===== src/rtl/seg_pkg.sv =====
// Shared constants for the seven-segment value decoder: active-low digit patterns
// on segments {g,f,e,d,c,b,a}, the all-off blank pattern, and the FSM state type.
package seg_pkg;

    localparam int unsigned VALUE_W_DEFAULT = 20;

    localparam logic [6:0] SEG_0     = 7'h40;
    localparam logic [6:0] SEG_1     = 7'h79;
    localparam logic [6:0] SEG_2     = 7'h24;
    localparam logic [6:0] SEG_3     = 7'h30;
    localparam logic [6:0] SEG_4     = 7'h19;
    localparam logic [6:0] SEG_5     = 7'h12;
    localparam logic [6:0] SEG_6     = 7'h02;
    localparam logic [6:0] SEG_7     = 7'h78;
    localparam logic [6:0] SEG_8     = 7'h00;
    localparam logic [6:0] SEG_9     = 7'h10;
    localparam logic [6:0] SEG_BLANK = 7'h7F;

    typedef enum logic [1:0] {
        StIdle,
        StAccum,
        StDone
    } state_e;

endpackage


===== src/rtl/seg_digit_decode.sv =====
// Combinational seven-segment pattern to BCD digit decoder.
// Define SEG_BLANK_ZERO_EN to accept the blank pattern as digit 0 without error.
module seg_digit_decode
    import seg_pkg::*;
(
    input  logic [6:0] seg,
    output logic [3:0] digit,
    output logic       invalid
);

    always_comb begin
        digit   = 4'd0;
        invalid = 1'b0;
        case (seg)
            SEG_0: digit = 4'd0;
            SEG_1: digit = 4'd1;
            SEG_2: digit = 4'd2;
            SEG_3: digit = 4'd3;
            SEG_4: digit = 4'd4;
            SEG_5: digit = 4'd5;
            SEG_6: digit = 4'd6;
            SEG_7: digit = 4'd7;
            SEG_8: digit = 4'd8;
            SEG_9: digit = 4'd9;
`ifdef SEG_BLANK_ZERO_EN
            SEG_BLANK: digit = 4'd0;
`endif
            default: invalid = 1'b1;
        endcase
    end

endmodule


===== src/rtl/seg_value_decoder.sv =====
// Accumulates a frame of NUM_DIGITS seven-segment patterns (MS digit first) into a
// binary value with a sticky error flag. Optional feature macro: SEG_BLANK_ZERO_EN.
module seg_value_decoder
    import seg_pkg::*;
#(
    parameter int unsigned NUM_DIGITS = 6,
    parameter int unsigned VALUE_W    = VALUE_W_DEFAULT
) (
    input  logic               clk,
    input  logic               rst_n,
    input  logic [7:0]         seg_in,
    input  logic               seg_valid,
    output logic               seg_ready,
    input  logic               clear,
    output logic [VALUE_W-1:0] value,
    output logic               value_valid,
    input  logic               value_ready,
    output logic               err
);

    localparam int unsigned CntW = $clog2(NUM_DIGITS + 1);

    state_e              state_q;
    logic [VALUE_W-1:0]  acc_q;
    logic [VALUE_W-1:0]  value_q;
    logic [CntW-1:0]     cnt_q;
    logic                err_q;
    logic                err_out_q;
    logic                valid_q;

    logic [3:0]          digit;
    logic                invalid;
    logic                seg_fire;
    logic                last_digit;
    logic [VALUE_W-1:0]  acc_d;
    logic                err_d;
    logic                unused_dp;

    assign unused_dp = seg_in[7];

    seg_digit_decode u_decode (
        .seg     (seg_in[6:0]),
        .digit   (digit),
        .invalid (invalid)
    );

    assign seg_ready  = (state_q != StDone);
    assign seg_fire   = seg_valid && seg_ready;
    assign last_digit = (cnt_q == CntW'(NUM_DIGITS - 1));
    // Truncation to VALUE_W gives the modulo-2^VALUE_W accumulation.
    assign acc_d      = acc_q * VALUE_W'(10) + VALUE_W'(digit);
    assign err_d      = err_q | invalid;

    always_ff @(posedge clk) begin
        // Clear behaves exactly like reset and wins over any handshake.
        if (!rst_n || clear) begin
            state_q   <= StIdle;
            acc_q     <= '0;
            cnt_q     <= '0;
            err_q     <= 1'b0;
            value_q   <= '0;
            err_out_q <= 1'b0;
            valid_q   <= 1'b0;
        end else begin
            case (state_q)
                StIdle, StAccum: begin
                    if (seg_fire) begin
                        acc_q <= acc_d;
                        err_q <= err_d;
                        cnt_q <= cnt_q + CntW'(1);
                        if (last_digit) begin
                            state_q   <= StDone;
                            value_q   <= acc_d;
                            err_out_q <= err_d;
                            valid_q   <= 1'b1;
                        end else begin
                            state_q <= StAccum;
                        end
                    end
                end
                StDone: begin
                    if (value_ready) begin
                        state_q   <= StIdle;
                        acc_q     <= '0;
                        cnt_q     <= '0;
                        err_q     <= 1'b0;
                        value_q   <= '0;
                        err_out_q <= 1'b0;
                        valid_q   <= 1'b0;
                    end
                end
                default: state_q <= StIdle;
            endcase
        end
    end

    assign value       = value_q;
    assign err         = err_out_q;
    assign value_valid = valid_q;

endmodule


===== config.mk =====
export PLATFORM = ihp-sg13g2
export DESIGN_NAME = seg_value_decoder
export DESIGN_NICKNAME = d
export VERILOG_FILES = /design/src/rtl/seg_pkg.sv /design/src/rtl/seg_digit_decode.sv /design/src/rtl/seg_value_decoder.sv
export SDC_FILE = /design/constraint.sdc
export NUM_CORES = 1
export LEC_CHECK = 0
export ABC_CLOCK_PERIOD_IN_PS = 6250
export BUFFER_PORTS_ARGS = -buffer_cell sg13g2_buf_4
export CORE_MARGIN = 18
export CORE_UTILIZATION = 30
export DETAILED_ROUTE_END_ITERATION = 10
export PLACE_DENSITY = 0.47
export SYNTH_ARGS = -nofsm -noshare
export SYNTH_HDL_FRONTEND = slang
export SYNTH_SLANG_ARGS = --single-unit
export TNS_END_PERCENT = 20

===== constraint.sdc =====
create_clock -name clk -period 6.25 [get_ports clk]
set_input_delay 0.9375 -clock clk [delete_from_list [all_inputs] [get_ports clk]]
set_output_delay 0.9375 -clock clk [all_outputs]
set_load 0.1 [all_outputs]

# Word-level counts from Yosys, hierarchy flattened
# Index checks and enable logic that the tools add are counted.
# word_totals
register_bits	48
output_inout_bits	23
word_cells	62
inputBits	13
# classes
eq_ne	16
mul	1
bitwise	1
n_mux	24
n_reduce_logical	11
add_sub_neg	2
# op_table
cell	count
$mux W20	4
$pmux W20 S2	2
$pmux W4 S9	1
$eq A7 B5 Y1 const B	3
$eq A7 B7 Y1 const B	3
$add A20 B4 Y20	1
$mul A20 B3 Y19 const B	1
$eq A7 B6 Y1 const B	2
$reduce_or A10 Y1	1
$ne A2 B2 Y1 const B	4
$eq A7 B2 Y1 const B	1
$logic_not A7 Y1	1
$mux W1	7
$mux W2	3
$mux W3	2
$pmux W1 S2	3
$pmux W3 S2	1
$pmux W2 S2	1
$reduce_and A4 Y1	1
$add A3 B1 Y3 const B	1
$eq A3 B3 Y1 const B	1
$reduce_and A3 Y1	1
$eq A2 B1 Y1 const B	1
$eq A2 B2 Y1 const B	1
8 further kinds	8

# Depth between registers and ports, before layout
# logic_depth
depth_word	7
mapped_depth	16

# Modules after synthesis
# A second synthesis with hierarchy kept.
# hier_totals
hier_cells	650
area_unflattened_um2	8452.8
# by_module_without_submodules
module	area_each_um2	cells_per_inst	seq_area_each_um2	n_inst
seg_value_decoder	8144.4	620	2302.5	1
seg_digit_decode	308.4	30	0.0	1

# Worst setup path after synthesis
# Ideal clock, no wire load.
# synth_timing
path_kind	input port to flip-flop
start	in seg_in[1]
end	reg acc_q[14]
slack_ns	3.621
arrival_ns	2.502
setup_ns	0.126
n_path_buf	1
stages	13
path_cell_list	nand2b_1 nor4_2 nand3b_1 buf_2 nand3_1 a221oi_1 nand3_1 or4_1 nor3_1 xor2_1 nor2_1 nand2_1 a21oi_1
# synth_via
elab_chain_len	5
word_cells_on_any_way	13
cone_classes	1 x add/sub; 8 x eq/ne; 3 x mux; 1 x reduce/logical
# synth_rtl
item	line_no	rtl
from (decl)	seg_value_decoder.sv:11	input logic [7:0] seg_in,
$eq A7 B5 Y1, or another cell as far along	seg_digit_decode.sv:14	case (seg)
$pmux W4 S9 (*)	seg_digit_decode.sv:14	
$add A20 B4 Y20 (*)	seg_value_decoder.sv:51	assign acc_d = acc_q * VALUE_W'(10) + VALUE_W'(digit);
$mux W20 (*)	seg_value_decoder.sv:67	if (seg_fire) begin
$pmux W20 S2 (*)	seg_value_decoder.sv:65	case (state_q)
to (signal assigned)	seg_value_decoder.sv:58	acc_q <= '0;
to (signal assigned)	seg_value_decoder.sv:68	acc_q <= acc_d;
to (signal assigned)	seg_value_decoder.sv:84	acc_q <= '0;
to (decl)	seg_value_decoder.sv:24	logic [VALUE_W-1:0] acc_q;
# Mark *: on every way between the ends. The rest lies on a longest branch, timed or not. The select of a mux whose other input is x is not followed.
# A chain may end at the register's enable or synchronous reset.

# Worst setup path in the final report
# layout_timing
start	in seg_in[0]
end	reg value_q[18] (netlist: value[18])
# layout_via
elab_chain_len	6
word_cells_on_any_way	14
cone_classes	1 x add/sub; 8 x eq/ne; 4 x mux; 1 x reduce/logical
# layout_rtl
item	line_no	rtl
$eq A7 B5 Y1, or another cell as far along	seg_digit_decode.sv:14	
$pmux W4 S9 (*)	seg_digit_decode.sv:14	
$add A20 B4 Y20 (*)	seg_value_decoder.sv:51	
$mux W20 (*)	seg_value_decoder.sv:71	if (last_digit) begin
$mux W20 (*)	seg_value_decoder.sv:67	
$pmux W20 S2 (*)	seg_value_decoder.sv:65	
to (signal assigned)	seg_value_decoder.sv:61	value_q <= '0;
to (signal assigned)	seg_value_decoder.sv:73	value_q <= acc_d;
to (signal assigned)	seg_value_decoder.sv:87	value_q <= '0;
to (decl)	seg_value_decoder.sv:25	logic [VALUE_W-1:0] value_q;
# Marked as above.

==> insert_results.sql <==
INSERT INTO impl_metrics (metric_group, metric, value, unit) VALUES
('run_status', 'status', 'finished, final reports clean', ''),
('timing', 'setup-violations-final', '0', ''),
('power_and_ir_drop', 'static_leak', '1.20', 'µW'),
('global_route', 'grt_pass1_vias', '4624', ''),
('synth', 'synth_top_cells_by_area', 'dfrbpq_1, nand2_1, a21oi_1', ''),
('die', 'ios', '36', ''),
('detailed_routing', 'routed_wirelength', '17400', 'µm'),
('global_route', 'globalRouteOverflowTotal', '0', ''),
('worst_setup_path', 'crit_fanout', '6', ''),
('worst_setup_path', 'cp-start-kind', 'primary input', ''),
('cts', 'cts_root_buf', 'buf_8', ''),
('timing', 'final.setup.tns', '0', 'ns'),
('worst_setup_path', 'required', '6.31', 'ns'),
('finish', 'postLayoutCoreUtil', '32.5', '%'),
('detailed_routing', 'viasPerCell', '6.14', ''),
('worst_setup_path', 'reg2reg_from', 'acc_q[5]$_SDFFE_PP0P_', ''),
('timing', 'final.period_utilization', '47.6', '%'),
('synth', 'synth_xor_xnor_area_share', '8.32', '%'),
('synth', 'synth-seq-cells', '47', ''),
('worst_setup_path', 'crit_path_slowest_cell', 'nand4_1', ''),
('cts', 'cts_bufs_inserted', '9', ''),
('timing', 'finalWorstSetupSlack', '3.28', 'ns'),
('cts', 'cts.repair.resized', '0', ''),
('worst_setup_path', 'path_cells', 'buf_4 -> nor3_1 -> nand2_1 -> a21oi_1 -> o21ai_1 -> nor2b_1 -> nand4_1 -> nor4_2 -> nand4_1 -> o21ai_1 -> xnor2_1 -> nor3_2 -> a21o_1', ''),
('cts', 'postCtsHoldBufs', '0', ''),
('worst_setup_path', 'cpLargestDelayFamily', 'simple AND/OR/NAND/NOR gates', ''),
('min_path', 'hp-class', 'reg -> reg', ''),
('timing', 'timing_max_transition_violations_final', '0', ''),
('synth', 'synth_area', '0.00855', 'mm²'),
('worst_setup_path', 'critical_path_arrival', '3.03', 'ns'),
('finish', 'drive_above_1_share', '7.90', '%'),
('timing', 'finalClockSkew', '0.00287', 'ns'),
('synth', 'synth-compound-area-share', '20.5', '%'),
('die', 'die-width', '205', 'µm'),
('run', 'max_cap_violations', '0', ''),
('cts', 'clk_pin_slew_worst_paths', '0.03', 'ns'),
('die', 'fp.dieH', '205', 'µm'),
('cts', 'depth_of_the_cts_h_tree', '3', ''),
('min_path', 'hold_path.startpoint', 'acc_q[2]$_SDFFE_PP0P_', ''),
('synth', 'simple_gate_share_of_the_synthesized_area', '31.6', '%'),
('cts', 'postCtsSetupBuffers', '0', ''),
('synth', 'synth.lib_cells_used.distinct', '39', ''),
('global_route', 'grt_start_max_net_pins', '9', ''),
('synth', 'synth_mux_area_share', '0.637', '%'),
('worst_setup_path', 'timing.critical_path.to_type', 'register', ''),
('timing', 'grt_setup_unrepaired', 'no', ''),
('synth', 'yosys_most_used_dff', 'dfrbpq_1', ''),
('finish', 'finalNetCount', '761', ''),
('cts', 'sink_count_of_the_clock_tree', '47', ''),
('die', 'core_footprint', '0.0280', 'mm²'),
('global_route', 'grt_antenna_before_repair', '0', ''),
('synth', 'cell_count_after_synthesis', '660', ''),
('die', 'total_die_area', '0.0419', 'mm²'),
('worst_setup_path', 'worstSetupPathType', 'in -> reg', ''),
('min_path', 'hold_end', 'acc_q[2]$_SDFFE_PP0P_', ''),
('synth', 'combinational_family_with_the_most_area_after_synthesis', 'simple AND/OR/NAND/NOR gates', ''),
('finish', 'area_growth_syn_to_layout', '6.48', '%'),
('worst_setup_path', 'regToRegSetupSlack', '3.35', 'ns'),
('global_route', 'grt_use_total', '5.63', '%'),
('die', 'fp-row-count', '44', ''),
('power_and_ir_drop', 'irDropWorstVdd', '1.53', 'mV'),
('synth', 'seq_area_frac_synth', '26.9', '%'),
('cts', 'cts_max_path_buffers', '2', ''),
('timing', 'timing.final.hold_violations', '0', ''),
('placement', 'globalplace.congestion', '0.512', ''),
('synth', 'synth.top_cells.by_count', 'nand2_1, a21oi_1, nor2_1', ''),
('synth', 'synth_most_common_cell', 'nand2_1', ''),
('placement', 'port-buffer-count', '34', ''),
('die', 'well_tap_count', '0', ''),
('detailed_routing', 'drt-initial-drc-count', '309', ''),
('finish', 'num_antenna_cells', '0', '');
worst reg2reg max path, delay by kind of cell, from the launching register on:
family                 cells  stage delay (ns)
AO/OA/AOI/OAI              6             1.33
XOR/XNOR                   2             0.33
buffers and inverters      1             0.15
flip-flops                 1             0.25
AND/OR/NAND/NOR            4             0.72
where the power goes:
group | switching, µW | internal, µW
Sequential | 0.660 | 408
Combinational | 16.2 | 8.52
Clock | 79.9 | 106
how the worst max path moves through the flow:
stage | slack [ns] | to | cells past startpoint
CTS | 3.25 | value[18]$_SDFFE_PP0P_ | 13
finish | 3.28 | value[18]$_SDFFE_PP0P_ | 13
global placement | 3.09 | value[18]$_SDFFE_PP0P_ | 13
global route | 3.01 | value[18]$_SDFFE_PP0P_ | 13
floorplan | 3.62 | acc_q[14]$_SDFFE_PP0P_ | 13
detailed placement | 3.07 | value[18]$_SDFFE_PP0P_ | 13
cell families (layout without fill, tap and decap cells):
kind of cell | Yosys count | in the layout
compound gates | 170 | 170
other cells | 1 | 47
flops | 47 | 47
mux | 3 | 3
xor+xnor | 49 | 49
simple gates | 309 | 309
buf+inv | 81 | 122
layout by cell type, fill, tap and decap left out, types with 7 or more instances in the layout:
| cell type | n |
|---|---|
| or2_1 | 11 |
| nor3_1 | 12 |
| nand4_1 | 16 |
| xor2_1 | 17 |
| xnor2_1 | 32 |
| dfrbpq_1 | 47 |
| nand3_1 | 27 |
| inv_1 | 19 |
| nand2_1 | 103 |
| and3_1 | 8 |
| nor2_1 | 63 |
| a21o_1 | 22 |
| and2_1 | 7 |
| buf_4 | 34 |
| nor2b_1 | 18 |
| a21oi_1 | 81 |
| buf_1 | 58 |
| tiehi | 47 |
| o21ai_1 | 39 |
| nand2b_1 | 18 |
| a22oi_1 | 7 |
| buf_8 | 9 |
| a221oi_1 | 19 |
per-stage QoR:
step                area, µm²  hold slack, ns  std cells  power (µW)
finish                   9100           0.294        747         621
detailed placement       8880           0.289        737         437
global placement         8880           0.285        737         437
global route             9100           0.316        747         638
CTS                      9100           0.297        747         625
floorplan                8880           0.286        706         428
sequential cells by signal, summed over array words and instances, names as in the netlist:
register,flops
acc_q,19
err_q,1
cnt_q,3
err,1
value,20
state_q,2
value_valid,1
per-layer routing:
layer	GRT usage (%)	wire, µm	up-vias
Metal1	-	-	2430
Metal2	14.0	8800	2065
Metal3	9.00	8120	88
Metal4	0.0956	472	0
Metal5	0	0	-
final cells by class:
class / instances / area, µm² / area share [%]
inverters: 20 / 112 / 1.24
multi-input cells: 531 / 5210 / 57.3
repair buffers: 92 / 914 / 10.0
clock inverters: 1 / 5.44 / 0.0598
tie cells: 47 / 341 / 3.75
flip-flops and latches: 47 / 2300 / 25.3
clock buffers: 9 / 212 / 2.33
Note: power is estimated with default switching activity, not from simulation.
